==> config.mk <==
export PLATFORM = asap7
export DESIGN_NAME = nco_phase_to_sine
export DESIGN_NICKNAME = d
export VERILOG_FILES = /design/src/rtl/nco_pkg.sv /design/src/rtl/quarter_sine_rom.sv /design/src/rtl/nco_phase_to_sine.sv
export SDC_FILE = /design/constraint.sdc
export NUM_CORES = 1
export LEC_CHECK = 0
export CAP_MARGIN = 20
export CORE_MARGIN = 1
export CORE_UTILIZATION = 38
export CORNER = BC
export DETAILED_ROUTE_END_ITERATION = 16
export DONT_BUFFER_PORTS = 1
export PLACE_DENSITY = 0.52
export SKIP_CTS_REPAIR_TIMING = 1
export SLEW_MARGIN = 15
export SYNTH_ARGS = -nofsm -noshare
export SYNTH_HDL_FRONTEND = slang
export SYNTH_SLANG_ARGS = --single-unit
==> constraint.sdc <==
# times in ps, capacitances in fF
create_clock -name clk -period 240 [get_ports clk]
set_input_delay 12 -clock clk [delete_from_list [all_inputs] [get_ports clk]]
set_output_delay 12 -clock clk [all_outputs]
set_load 5 [all_outputs]
==> src/rtl/nco_pkg.sv <==
// nco_pkg: shared widths, FSM state and quadrant encodings for the
// phase-to-sine receive stage, plus the quadrant-symmetry helpers used to
// fold an 8-bit phase word onto the quarter-wave ROM.
package nco_pkg;

    localparam int unsigned PHASE_W = 8;
    localparam int unsigned CHUNK_W = 2;
    localparam int unsigned AMP_W   = 8;
    localparam int unsigned BEATS   = PHASE_W / CHUNK_W;
    localparam int unsigned IDX_W   = PHASE_W - 2;

    // Quarter-turn offset turning the sine lookup into a cosine lookup.
    localparam logic [PHASE_W-1:0] COS_OFFSET = 8'h40;

    typedef enum logic {
        IDLE,
        COLLECT
    } state_t;

    typedef enum logic [1:0] {
        Q0 = 2'd0,
        Q1 = 2'd1,
        Q2 = 2'd2,
        Q3 = 2'd3
    } quadrant_t;

    // Odd quadrants run the quarter wave backwards.
    function automatic logic [IDX_W-1:0] rom_addr(input logic [PHASE_W-1:0] phase);
        quadrant_t q;
        q = quadrant_t'(phase[PHASE_W-1 -: 2]);
        if (q == Q1 || q == Q3)
            return ~phase[IDX_W-1:0];
        else
            return phase[IDX_W-1:0];
    endfunction

    // The second half-turn is the negated first half-turn.
    function automatic logic is_negative(input logic [PHASE_W-1:0] phase);
        quadrant_t q;
        q = quadrant_t'(phase[PHASE_W-1 -: 2]);
        return (q == Q2 || q == Q3);
    endfunction

endpackage

==> src/rtl/quarter_sine_rom.sv <==
// quarter_sine_rom: 64-entry quarter-wave sine table with registered read.
// Entry k = round(127 * sin(2*pi*(k+0.5)/256)), unsigned, range 2..127.
// Ports:
//   clk    in   rising-edge clock
//   addr_a in   IDX_W   read address, port A
//   data_a out  AMP_W   registered data, port A
//   addr_b in   IDX_W   read address, port B (NCO_COS_OUT_EN only)
//   data_b out  AMP_W   registered data, port B (NCO_COS_OUT_EN only)
// Macro: NCO_COS_OUT_EN adds the second read port.
module quarter_sine_rom
    import nco_pkg::*;
(
    input  logic             clk,
    input  logic [IDX_W-1:0] addr_a,
    output logic [AMP_W-1:0] data_a
`ifdef NCO_COS_OUT_EN
    ,
    input  logic [IDX_W-1:0] addr_b,
    output logic [AMP_W-1:0] data_b
`endif
);

    localparam logic [AMP_W-1:0] SINE_LUT [64] = '{
          8'd2,   8'd5,   8'd8,  8'd11,  8'd14,  8'd17,  8'd20,  8'd23,
         8'd26,  8'd29,  8'd32,  8'd35,  8'd38,  8'd41,  8'd44,  8'd47,
         8'd50,  8'd53,  8'd56,  8'd58,  8'd61,  8'd64,  8'd67,  8'd69,
         8'd72,  8'd74,  8'd77,  8'd79,  8'd82,  8'd84,  8'd86,  8'd89,
         8'd91,  8'd93,  8'd95,  8'd97,  8'd99, 8'd101, 8'd103, 8'd105,
        8'd106, 8'd108, 8'd110, 8'd111, 8'd113, 8'd114, 8'd115, 8'd117,
        8'd118, 8'd119, 8'd120, 8'd121, 8'd122, 8'd123, 8'd124, 8'd124,
        8'd125, 8'd125, 8'd126, 8'd126, 8'd127, 8'd127, 8'd127, 8'd127
    };

    always_ff @(posedge clk) begin
        data_a <= SINE_LUT[addr_a];
    end

`ifdef NCO_COS_OUT_EN
    always_ff @(posedge clk) begin
        data_b <= SINE_LUT[addr_b];
    end
`endif

endmodule

==> src/rtl/nco_phase_to_sine.sv <==
// nco_phase_to_sine: deserializes 2-bit phase beats (MSB chunk first, word
// start marked by ISin) into an 8-bit phase word and converts it to a signed
// sine sample via a quarter-wave ROM and quadrant symmetry.
// Pipeline: word complete at edge N, ROM read at N+1, Dout/Dvld at N+2.
// Ports:
//   clk    in   rising-edge clock
//   rst_n  in   synchronous active-low reset
//   En     in   block enable; low discards the partial word and flushes
//   Vld    in   beat qualifier
//   Ain    in   CHUNK_W  phase chunk
//   ISin   in   start-of-word marker (with Vld)
//   Dout   out  AMP_W    signed sine sample, holds between strobes
//   Dvld   out  one-cycle strobe, Dout is new
//   Err    out  one-cycle framing-error strobe
//   Cout   out  AMP_W    signed cosine sample (NCO_COS_OUT_EN only)
// Macro: NCO_COS_OUT_EN adds Cout and the second ROM read.
module nco_phase_to_sine
    import nco_pkg::*;
(
    input  logic               clk,
    input  logic               rst_n,
    input  logic               En,
    input  logic               Vld,
    input  logic [CHUNK_W-1:0] Ain,
    input  logic               ISin,
    output logic [AMP_W-1:0]   Dout,
    output logic               Dvld,
    output logic               Err
`ifdef NCO_COS_OUT_EN
    ,
    output logic [AMP_W-1:0]   Cout
`endif
);

    state_t             state;
    logic [1:0]         cnt;
    logic [PHASE_W-1:0] shreg;
    logic [PHASE_W-1:0] merged;
    logic               last_beat;

    logic               req_vld;
    logic [PHASE_W-1:0] req_phase;
    logic               rd_vld;
    logic               rd_neg;
    logic [AMP_W-1:0]   rom_sin;

    // Word in progress with the current beat dropped into its slot.
    always_comb begin
        merged = shreg;
        for (int unsigned b = 0; b < BEATS; b++) begin
            if (cnt == 2'(b))
                merged[PHASE_W-1-b*CHUNK_W -: CHUNK_W] = Ain;
        end
    end

    assign last_beat = (cnt == 2'(BEATS - 1));

    always_ff @(posedge clk) begin
        if (!rst_n) begin
            state     <= IDLE;
            cnt       <= '0;
            shreg     <= '0;
            req_vld   <= 1'b0;
            req_phase <= '0;
            Err       <= 1'b0;
        end else if (!En) begin
            state   <= IDLE;
            cnt     <= '0;
            req_vld <= 1'b0;
            Err     <= 1'b0;
        end else begin
            req_vld <= 1'b0;
            Err     <= 1'b0;
            if (Vld) begin
                if (ISin) begin
                    // Start or restart; a restart abandons the partial word.
                    shreg <= {Ain, {(PHASE_W-CHUNK_W){1'b0}}};
                    cnt   <= 2'd1;
                    state <= COLLECT;
                    Err   <= (state == COLLECT);
                end else if (state == IDLE) begin
                    Err <= 1'b1;
                end else if (last_beat) begin
                    req_vld   <= 1'b1;
                    req_phase <= merged;
                    cnt       <= '0;
                    state     <= IDLE;
                end else begin
                    shreg <= merged;
                    cnt   <= cnt + 2'd1;
                end
            end
        end
    end

`ifdef NCO_COS_OUT_EN
    logic [PHASE_W-1:0] cos_phase;
    logic               rd_cneg;
    logic [AMP_W-1:0]   rom_cos;

    assign cos_phase = req_phase + COS_OFFSET;

    quarter_sine_rom u_rom (
        .clk    (clk),
        .addr_a (rom_addr(req_phase)),
        .data_a (rom_sin),
        .addr_b (rom_addr(cos_phase)),
        .data_b (rom_cos)
    );
`else
    quarter_sine_rom u_rom (
        .clk    (clk),
        .addr_a (rom_addr(req_phase)),
        .data_a (rom_sin)
    );
`endif

    // Sign flags travel alongside the ROM read so they line up with its data.
    always_ff @(posedge clk) begin
        if (!rst_n) begin
            rd_vld <= 1'b0;
            rd_neg <= 1'b0;
`ifdef NCO_COS_OUT_EN
            rd_cneg <= 1'b0;
`endif
        end else if (!En) begin
            rd_vld <= 1'b0;
        end else begin
            rd_vld <= req_vld;
            rd_neg <= is_negative(req_phase);
`ifdef NCO_COS_OUT_EN
            rd_cneg <= is_negative(cos_phase);
`endif
        end
    end

    always_ff @(posedge clk) begin
        if (!rst_n) begin
            Dout <= '0;
            Dvld <= 1'b0;
`ifdef NCO_COS_OUT_EN
            Cout <= '0;
`endif
        end else if (!En) begin
            Dvld <= 1'b0;
        end else begin
            Dvld <= rd_vld;
            if (rd_vld) begin
                Dout <= rd_neg ? ('0 - rom_sin) : rom_sin;
`ifdef NCO_COS_OUT_EN
                Cout <= rd_cneg ? ('0 - rom_cos) : rom_cos;
`endif
            end
        end
    end

endmodule

# Yosys cells after proc, flatten, opt, wreduce, memory -nomap -nowiden
# Memories as Yosys holds them, arrays and structs flattened. A register that Yosys moved wholly into a read port is not among the register bits.
# Index checks and enable logic that the tools add are counted.
totals:
  reg_bits: 32
  romBits: 512
  in_bits: 7
  output_inout_bits: 10
  wordCells: 56
  memories: 1
op_classes:
  addsub: 2
  eq_ne: 7
  muxes: 18
  bitwise_logic: 7
  reduce_logical: 11
mem_list:
  columns: ["memory", "words", "word_bits", "read_ports", "rd_clocked_by_memory_dff", "write_ports", "line", "rtl"]
  rows:
  - ["(no name shown)", 64, 8, 1, 1, 0, "quarter_sine_rom.sv:35", "data_a <= SINE_LUT[addr_a];"]
op_table:
  columns: ["op", "n"]
  rows:
  - ["two-way mux 8 bit", 4]
  - ["two-way mux 2 bit", 7]
  - ["== test 2 bit, second input constant", 4]
  - ["subtractor 1 x 8 -> 8 bit, first input constant", 1]
  - ["NOT 6 -> 7 bit", 1]
  - ["two-way mux 1 bit", 6]
  - ["two-way mux 6 bit", 1]
  - ["NOT 6 bit", 1]
  - ["AND reduction 2 bit", 3]
  - ["NOT 1 bit", 5]
  - ["AND reduction 5 bit", 1]
  - ["OR reduction 5 bit", 1]
  - ["== test 2 x 1 -> 1 bit, second input constant", 2]
  - ["AND reduction 4 bit", 1]
  - ["AND reduction 3 bit", 1]
  - ["adder 2 x 1 -> 2 bit, second input constant", 1]
  - ["logical NOT 2 bit", 1]
  - ["logical OR 1 bit", 2]
  - ["!= test 2 bit, second input constant", 1]
  - ["nonzero test 2 bit", 1]

# Depth between registers and ports, before layout
# Gate-level depths: netlist of run 1.
logic_depth:
  word_depth: 5
  ltp_mapped: 7
  depth_no_buf: 5

# Hierarchy
# Synthesis of run 1 repeated with hierarchy kept, for this count alone.
hier_totals:
  hier_cells: 291
  area_unflattened_um2: 36.115
modules_own_cells:
  columns: ["mod", "instances", "cells_per_inst", "area_each_um2", "seq_area_each_um2"]
  rows:
  - ["nco_phase_to_sine", 1, 179, 24.013, 9.331]
  - ["quarter_sine_rom", 1, 112, 12.101, 2.041]

# Worst setup path after synthesis of run 1
# No wires, ideal clock.
synth_path:
  path_type: "register to register"
  from: "register req_phase[6]"
  to: "register u_rom.data_a[5]"
  setup_ps: 15.0
  t_arrival_ps: 158.6
  t_required_ps: 225.0
  slack_ps: 66.4
  path_stages_with_launch: 6
  n_path_buf: 2
  synth_period_minus_slack_ps: 173.6
  cell_sequence: "DFFHQNx1 BUFx2 BUFx3 OA211x2 AOI21x1 OA21x2"
synth_between:
  elab_chain_cells: 4
  elab_cells_between_ends: 5
  classes_between: "eq/ne: 2; mux: 1; bitwise: 1; reduce/logical: 1"
synth_lines:
  columns: ["element", "line", "rtl"]
  rows:
  - ["start, declared", "nco_phase_to_sine.sv:42", "logic [PHASE_W-1:0] req_phase;"]
  - ["start signal, assigned", "nco_phase_to_sine.sv:85", "req_phase <= merged;"]
  - ["== test 2 x 1 -> 1 bit / == test 2 bit (equally long branches)", "nco_pkg.sv:31", "if (q == Q1 || q == Q3)"]
  - ["logical OR 1 bit (*)", "nco_pkg.sv:31", null]
  - ["two-way mux 6 bit (*)", "nco_pkg.sv:31", null]
  - ["NOT 6 -> 7 bit (not written as such) (*)", "quarter_sine_rom.sv:35", null]
  - ["end, declared", "quarter_sine_rom.sv:15", "output logic [AMP_W-1:0] data_a"]
# Every way passes the cells marked *; elsewhere a longest branch is shown, timed or not.
# A chain may end at the register's enable or synchronous reset.

# Worst setup path after layout of run 1
layout_path:
  from: "register req_phase[3]"
  to: "register u_rom.data_a[2]"
layout_between:
  elab_chain_cells: 3
layout_lines:
  columns: ["element", "line", "rtl"]
  rows:
  - ["NOT 6 bit", "nco_pkg.sv:32", "return ~phase[IDX_W-1:0];"]
  - ["two-way mux 6 bit (*)", "nco_pkg.sv:31", null]
  - ["NOT 6 -> 7 bit (not written as such) (*)", "quarter_sine_rom.sv:35", null]
# Marked as above.

==> flow_summary_export.csv, run 1 <==
group,metric,value,unit
critical_path,required,270,ps
timing,setup_tns,0,ps
timing,finalCritPeriodShare,0.889,
detailed_routing,drt-total-wl,876,um
timing,hold_viol,0,
pwr,clockPowerShare,0.362,
timing,finClkSkew,3.26,ps
cells_and_area,seqCellArea,11.4,sq um
critical_path,crit_type,"reg2reg",
clocking,clock_sinks,39,
cells_and_area,area_growth,3.91,%
detailed_routing,firstDrtPassIters,3,
logic_synthesis,synth_top_flop_cell,"DFFHQNx1",
pwr,p_comb_frac,0.061,
clocking,numCtsBuffers,5,
place,dp_hpwl,612,um
logic_synthesis,synth.top_cell.area_share,0.263,
floorplanning,fp.dieW,12.7,um
floorplanning,die-area,160,sq um
logic_synthesis,netlist_top_cells_area,"DFFHQNx1, AO21x1, OA211x2",
logic_synthesis,yosysSeqAreaShare,0.263,
cells_and_area,n_antenna_cell,0,
critical_path,end_kind,"register",
timing,fmax,4690,MHz
logic_synthesis,synth_compound_area_frac,0.327,
detailed_routing,vias_per_cell,7.26,
logic_synthesis,syn-num-nets,377,
floorplanning,num_rows,39,
detailed_routing,routedWlPerCell,1.97,um
floorplanning,start_util,0.388,
clocking,cts_buffer_depth,2,
pwr,power_density,9600,nW/um^2
pwr,seqPwrFrac,0.577,
detailed_routing,drcViolationCount,0,
floorplanning,ios,17,
logic_synthesis,ys_ff_latch,39,
clocking,insertion_delay,40,ps
place,portBuffers,0,
cells_and_area,fin_nets,372,
status,run_status,"complete, no violations",
logic_synthesis,synth_area_per_cell,0.117,sq um
timing,setup_viol,0,
clocking,clockRootBuffer,"BUFx2",
place,place_congestion,0.557,
pwr,p_switching,0.000104,W
floorplanning,core_area,111,sq um
logic_synthesis,synthTopCellsByCount,"AO21x1, DFFHQNx1, INVx1",
critical_path,cp.arrival,243,ps
timing,max_slew_margin,0.720,
timing,layout_setup_ws,26.8,ps
logic_synthesis,yosys_warnings,1,
critical_path,critPathLaunchType,"register",
logic_synthesis,synth_comb_area_leader,"compound AO/OA/AOI/OAI gates",
clocking,path_clk_slew,27,ps
timing,finalMaxSlewViolations,0,
detailed_routing,wl_m2,373,um
place,pre_cts_ws,30.0,ps
run,cap_violations,0,
cells_and_area,final_core_util,0.403,
logic_synthesis,ys_types,37,
detailed_routing,ant_nets,0,
global_routing,track_usage,0.0657,
detailed_routing,vias,3225,
pwr,switching_share,0.242,
critical_path,crit_path_max_fanout,16,
timing,worst_pin_slew,89.7,ps
pwr,finalPower,0.000431,W
detailed_routing,wl_m3,425,um
logic_synthesis,synthSimpleGateAreaFrac,0.259,
global_routing,grt_pass1_wl,1410,um
logic_synthesis,post-synth-top-count-cell,"AO21x1",
detailed_routing,drt_iter0_markers,78,
pwr,p_int,0.000326,W
global_routing,grt_pass1_vias,2892,
logic_synthesis,syn_inst,370,
logic_synthesis,synth_largest_area_cell,"DFFHQNx1",
timing,fin_crit,213,ps
global_routing,gr-total-overflow,0,
timing,rsz0062_at_grt,"false",
logic_synthesis,netlist_area,43.2,sq um
cells_and_area,nFillCells,595,
logic_synthesis,synth_xor_area_frac,0.0371,
logic_synthesis,synth-adder-area-share,0.00304,
pwr,ir_drop,4250,uV
clocking,h-tree-depth,2,
floorplanning,die_h,12.7,um
cells_and_area,multi_input_area,27.0,sq um
logic_synthesis,async_flop_share,0,
global_routing,grt_max_degree,29,
clocking,cts_tree,"built",
pwr,p_leak,31.8,nW
cells_and_area,drive_gt1_frac,0.328,
detailed_routing,wl_m4,60,um
worst_hold_path,hp-class,"in2reg",
==> worst max-delay path: stages (launching register included) <==
cell,delay (ps)
DFFHQNx1,64
INVx1,49
OR3x1,32
AO22x1,19
OA211x2,28
AOI22x1,10
==> routing by layer <==
metal | GRT usage | share of wire
M7 | 0 | 0
M6 | 0 | 0
M5 | 0.0144 | 0.018
M4 | 0.0189 | 0.068
M3 | 0.129 | 0.49
M2 | 0.158 | 0.43
==> power groups by stage <==
stage / Combinational, W / Sequential (W) / Clock [W]
floorplan: 0.0000257 / 0.000256 / 0
global placement: 0.0000176 / 0.000258 / 0
CTS: 0.0000177 / 0.000248 / 0.000157
detailed placement: 0.0000177 / 0.000258 / 0
finish: 0.0000264 / 0.000248 / 0.000156
global route: 0.0000278 / 0.000249 / 0.000165
==> area by class of cell <==
class,count,share of cell area
Clock buffer,7,0.0159
Clock inverter,1,0.00162
Inverter,34,0.0348
Multi-Input combinational cell,263,0.602
Sequential cell,39,0.253
Tap cell,78,0.0507
Timing Repair Buffer,22,0.0412
==> layout by cell type, fill, tap and decap left out, types with 6 or more instances in the layout <==
| master | instances |
|---|---|
| AND2x2 | 24 |
| AND3x1 | 22 |
| AO21x1 | 42 |
| AO32x1 | 6 |
| AOI21x1 | 8 |
| BUFx2 | 18 |
| BUFx3 | 7 |
| DFFHQNx1 | 39 |
| INVx1 | 30 |
| NAND2x1 | 26 |
| NOR2x1 | 17 |
| OA211x2 | 25 |
| OA21x2 | 18 |
| OAI21x1 | 6 |
| OR3x1 | 21 |
| XOR2x2 | 6 |
==> path summary, 6_finish.rpt <==
check,startpoint,cells past startpoint,endpoint,slack [ps]
max,req_phase[3],5,u_rom.data_a[2],27
max reg2reg,req_phase[3],5,u_rom.data_a[2],27
min,Ain[1],4,req_phase[1],3
min reg2reg,shreg[0],1,shreg[0],37
==> flip-flops by register name (all words and copies together) (netlist names) <==
register	cells
Dout	8
req_phase	8
shreg	8
u_rom.data_a	7
cnt	2
Dvld	1
Err	1
rd_neg	1
rd_vld	1
req_vld	1
state	1
==> cells by family (layout without fill, tap and decap cells) <==
group / after synthesis / count (layout)
fa+ha+maj: 1 / 1
simple gates: 125 / 125
buf+inv: 68 / 64
xor+xnor: 10 / 10
flops: 39 / 39
compound gates: 127 / 127
==> per-stage QoR <==
stage          area, sq um  hold slack [ps]  std cells
6_report              44.9             3.44        444
3_5_place_dp          43.2             12.8        423
5_1_grt               44.9             1.59        444
3_3_place_gp          43.2             12.4        423
4_1_cts               43.9            -32.7        431
2_1_floorplan         43.2             15.4        370
No activity file was read; power rests on OpenSTA's default activity.
==> run 2: changes to the inputs <==
- CORE_UTILIZATION: 38 -> 50
- PLACE_DENSITY: 0.52 -> 0.65
==> run 2 against run 1 <==
Against the previous run:
- first-iteration DRC count rose by 18%
- clock-buffer cell count fell by 1
- setup slack improved by 13 ps
- die area fell by 20%
- clock power barely moved
- sequential share of layout area rose by 0.27 points
- wire length fell by 3.4%
- final cell count fell by 2.7%
- design area fell by 1.1%
- worst hold slack got worse by 0.93 ps
- global-route usage rose by 1.6 points
- utilization rose by 12 points
==> flow_summary_export.csv, run 2 (synthesized netlist as in run 1, its figures left out) <==
group,metric,value,unit
global_routing,grt_max_degree,33,
cells_and_area,area_growth,2.80,%
critical_path,end_kind,"register",
cells_and_area,fin_nets,370,
detailed_routing,drt_iter0_markers,92,
cells_and_area,layout_commonest_cell,"AO21x1",
detailed_routing,ant_nets,0,
global_routing,gr-total-overflow,0,
pwr,clockPowerShare,0.362,
cells_and_area,reg.largest.list,"Dout (8), req_phase (8), shreg (8)",
place,portBuffers,0,
timing,fin_crit,201,ps
cells_and_area,nFillCells,459,
clocking,cts_buffer_depth,2,
clocking,clock_sinks,39,
critical_path,required,274,ps
floorplanning,fp.dieW,11.3,um
timing,setup_tns,0,ps
global_routing,grt_pass1_vias,2814,
clocking,h-tree-depth,2,
timing,fmax,4990,MHz
timing,holdWs,2.51,ps
global_routing,track_usage,0.0822,
detailed_routing,vias_per_cell,7.50,
global_routing,grt_pass1_wl,1340,um
detailed_routing,drt-total-wl,846,um
cells_and_area,n_antenna_cell,0,
place,place_congestion,0.582,
floorplanning,num_rows,34,
cells_and_area,drive_gt1_frac,0.324,
status,run_status,"complete, no violations",
pwr,finalPower,0.000431,W
timing,hold_viol,0,
cells_and_area,final_cell_mix,"AO21x1, DFFHQNx1, INVx1",
critical_path,cp.arrival,234,ps
pwr,p_leak,31.5,nW
clocking,insertion_delay,40,ps
timing,finalMaxSlewViolations,0,
clocking,cts_tree,"built",
pwr,power_density,9700,nW/um^2
pwr,switching_share,0.256,
pwr,seqPwrFrac,0.577,
timing,worst_pin_slew,89.7,ps
clocking,numCtsBuffers,5,
detailed_routing,vias,3239,
clocking,clockRootBuffer,"BUFx2",
floorplanning,die_h,11.3,um
timing,max_slew_margin,0.720,
pwr,p_comb_frac,0.061,
detailed_routing,firstDrtPassIters,3,
place,dp_hpwl,573,um
critical_path,crit_path_max_fanout,10,
detailed_routing,routedWlPerCell,1.96,um
floorplanning,start_util,0.510,
floorplanning,core_area,84.8,sq um
pwr,ir_drop,3220,uV
worst_hold_path,hp-class,"in2reg",
pwr,p_switching,0.000110,W
run,cap_violations,0,
timing,rsz0062_at_grt,"false",
timing,setup_viol,0,
clocking,path_clk_slew,29,ps
timing,finClkSkew,3.21,ps
critical_path,critPathLaunchType,"register",
floorplanning,die-area,128,sq um
timing,finalCritPeriodShare,0.836,
critical_path,crit_type,"reg2reg",
floorplanning,ios,17,
detailed_routing,drcViolationCount,0,
pwr,p_int,0.000321,W
[run 2: changes by cell type in the layout (fill, tap and decap cells not counted), sizes merged]
cell	delta
BUF	-3
INV	+1
[run 2: worst paths after layout]
path / startpoint / to / slack (ps) / depth (start not counted)
worst max-delay path: cnt[0] / shreg[5] / 39 / 6
worst min-delay path: Ain[1] / req_phase[1] / 3 / 4
worst max register to register: cnt[0] / shreg[5] / 39 / 6
worst min register to register: shreg[0] / shreg[0] / 37 / 1
[run 2: through the flow]
step / utilization / area [sq um] / setup slack, ps / cells
floorplan: - / 43.2 / 66.4 / 370
global placement: 0.504 / 42.7 / 50.6 / 411
detailed placement: 0.504 / 42.7 / 47.8 / 411
CTS: 0.513 / 43.5 / 47.7 / 419
global route: 0.524 / 44.4 / 32.9 / 432
finish: 0.524 / 44.4 / 39.4 / 432
[run 2: worst max-delay path: stages, from the launching register on]
cell and delay, ps:
DFFHQNx1 65, NOR2x1 34, OAI21x1 22, AND2x2 21, AND4x1 22, OA21x2 15, BUFx2 12
[run 2: routing by layer]
| metal | vias up | global-route usage | routed length (um) |
|---|---|---|---|
| M7 | - | 0 | 0 |
| M6 | 0 | 0 | 0 |
| M5 | 0 | 0.0208 | 18 |
| M4 | 24 | 0.0200 | 72 |
| M3 | 201 | 0.158 | 406 |
| M2 | 1721 | 0.201 | 348 |
| M1 | 1293 | - | - |
[run 2: cell type report]
cell class              count  area (sq um)  area share
clock buffers               6         0.598      0.0135
clock inverters             2         0.175     0.00394
inverters                  34          1.56      0.0351
multi-input cells         263          27.0       0.609
flip-flops and latches     39          11.4       0.256
well taps                  68          1.98      0.0446
repair buffers             20          1.68      0.0378
[run 2: power by group through the flow]
stage / sequential [W] / clock [W] / combinational [W]
after floorplan: 0.000256 / 0 / 0.0000257
after global placement: 0.000258 / 0 / 0.0000176
after detailed placement: 0.000258 / 0 / 0.0000177
after CTS: 0.000249 / 0.000156 / 0.0000178
after global routing: 0.000249 / 0.000165 / 0.0000277
final: 0.000249 / 0.000156 / 0.0000264
==> run 3: changes to the inputs <==
- clock period: 240 -> 210 ps (I/O delays scaled with it)
==> run 3 against run 2 <==
Against the previous run:
- sequential cell count unchanged
- register-to-register slack worse by 27 ps
- critical path type unchanged
- utilization up 2.3 points
==> flow_summary_export.csv, run 3 (synthesized netlist as in run 1, its figures left out) <==
group,metric,value,unit
status,run_status,"complete, no violations",
critical_path,crit_type,"reg2reg",
floorplanning,ios,17,
cells_and_area,drive_gt1_frac,0.353,
detailed_routing,drcViolationCount,0,
pwr,p_comb_frac,0.055,
critical_path,cp_slowest_stage_delay,58,ps
detailed_routing,firstDrtPassIters,4,
timing,hold_viol,0,
clocking,numCtsBuffers,5,
detailed_routing,routedWlPerCell,1.87,um
place,dpl.cell_count,424,
place,dp_hpwl,604,um
critical_path,cp.depth,6,
critical_path,path_buf_inv,1,
global_routing,track_usage,0.0834,
global_routing,gr-total-overflow,0,
run,cap_violations,0,
pwr,ir_drop,5970,uV
timing,finalMaxSlewViolations,0,
pwr,switching_share,0.223,
critical_path,crit_path_max_fanout,20,
place,pre_cts_ws,17.4,ps
floorplanning,num_rows,34,
clocking,clock_sinks,39,
clocking,cts_buffer_depth,2,
worst_hold_path,min_path_cells,3,
critical_path,r2r-start,"req_phase[4]",
clocking,path_clk_slew,32,ps
detailed_routing,ant_nets,0,
critical_path,worstPathCellList,"BUFx3 -> NOR2x1 -> AO21x1 -> AO33x2 -> OR3x1 -> AOI22x1",
cells_and_area,fin_nets,386,
clocking,insertion_delay,42,ps
critical_path,cp.arrival,229,ps
place,portBuffers,0,
floorplanning,start_util,0.510,
timing,finClkSkew,4.29,ps
floorplanning,core_area,84.8,sq um
cells_and_area,seqCellArea,11.4,sq um
critical_path,reg2reg_depth,6,
critical_path,end_kind,"register",
clocking,h-tree-depth,2,
clocking,cts_tree,"built",
floorplanning,die-area,128,sq um
timing,setup_tns,0,ps
cells_and_area,nFillCells,434,
critical_path,required,241,ps
timing,finalCritPeriodShare,0.943,
cells_and_area,instances_no_fill,448,
clocking,clockRootBuffer,"BUFx2",
pwr,seqPwrFrac,0.479,
cells_and_area,multi_input_area,27.0,sq um
timing,rsz0062_at_grt,"false",
cells_and_area,n_antenna_cell,0,
worst_hold_path,hp-class,"in2reg",
global_routing,grt_pass1_wl,1380,um
timing,layout_setup_ws,12.1,ps
detailed_routing,vias_per_cell,7.36,
timing,setup_viol,0,
detailed_routing,drt_iter0_markers,94,
critical_path,critPathLaunchType,"register",
critical_path,slowest_stage,"DFFHQNx1",
detailed_routing,drt-total-wl,837,um
worst_hold_path,min_from,"Ain[0]",
pwr,p_int,0.000460,W
cells_and_area,final_cell_mix,"AO21x1, DFFHQNx1, INVx1",
cells_and_area,reg.largest.list,"Dout (8), req_phase (8), shreg (8)",
pwr,p_switching,0.000132,W
pwr,power_density,12800,nW/um^2
global_routing,grt_max_degree,29,
floorplanning,die_h,11.3,um
timing,worst_pin_slew,75.4,ps
timing,max_slew_margin,0.764,
critical_path,critical-path-top-delay-family,"flip-flops",
detailed_routing,vias,3299,
place,place_congestion,0.584,
pwr,clockPowerShare,0.466,
critical_path,startpoint,"req_phase[4]",
pwr,p_leak,33.7,nW
timing,fin_crit,198,ps
cells_and_area,layout_commonest_cell,"AO21x1",
cells_and_area,area_growth,7.29,%
timing,fmax,5050,MHz
floorplanning,fp.dieW,11.3,um
global_routing,grt_pass1_vias,2896,
run 3: changes by cell type in the layout (fill, tap and decap cells not counted):
cell	delta
BUFx12	-1
BUFx3	+13
INVx3	-1
BUFx2	+3
INVx5	-1
BUFx24	+2
INVx6	+1
run 3: final cells by class:
| class | instances | area share |
|---|---|---|
| Clock buffer | 7 | 0.0267 |
| Clock inverter | 1 | 0.00252 |
| Inverter | 34 | 0.0337 |
| Multi-Input combinational cell | 263 | 0.584 |
| Sequential cell | 39 | 0.245 |
| Tap cell | 68 | 0.0428 |
| Timing Repair Buffer | 36 | 0.0654 |
run 3: through the flow:
step,util,total power [W],instance area (sq um),hold WS [ps]
finish,0.547,0.000592,46.3,1.72
global route,0.547,0.000604,46.3,1.77
floorplan,-,0.000322,43.2,13.9
CTS,0.533,0.000583,45.2,-36.9
global placement,0.517,0.000316,43.8,11.0
detailed placement,0.517,0.000316,43.8,10.7
run 3: path summary, 6_finish.rpt:
check / end / slack, ps
setup / recovery: u_rom.data_a[2] / 12
hold / removal: shreg[4] / 2
setup reg to reg: u_rom.data_a[2] / 12
hold reg to reg: shreg[1] / 37
run 3: power groups by stage:
stage          combinational (W)  sequential (W)  clock (W)
6_report               0.0000323        0.000284   0.000276
5_1_grt                0.0000339        0.000284   0.000286
4_1_cts                0.0000213        0.000284   0.000278
3_5_place_dp           0.0000212        0.000295          0
3_3_place_gp           0.0000211        0.000295          0
2_1_floorplan          0.0000293        0.000293          0
run 3: routing by layer:
layer	share of wire	track usage	vias to the layer above	wire length, um
M5	0.0096	0.0131	0	8
M2	0.40	0.201	1783	332
M4	0.090	0.0207	14	75
M3	0.50	0.168	177	421
M7	0	0	-	0
M1	-	-	1325	-
M6	0	0	0	0
run 3: worst min-delay path, cell delays in order:
cell	delay, ps
OR3x1	19
AND4x1	12
OA21x2	15
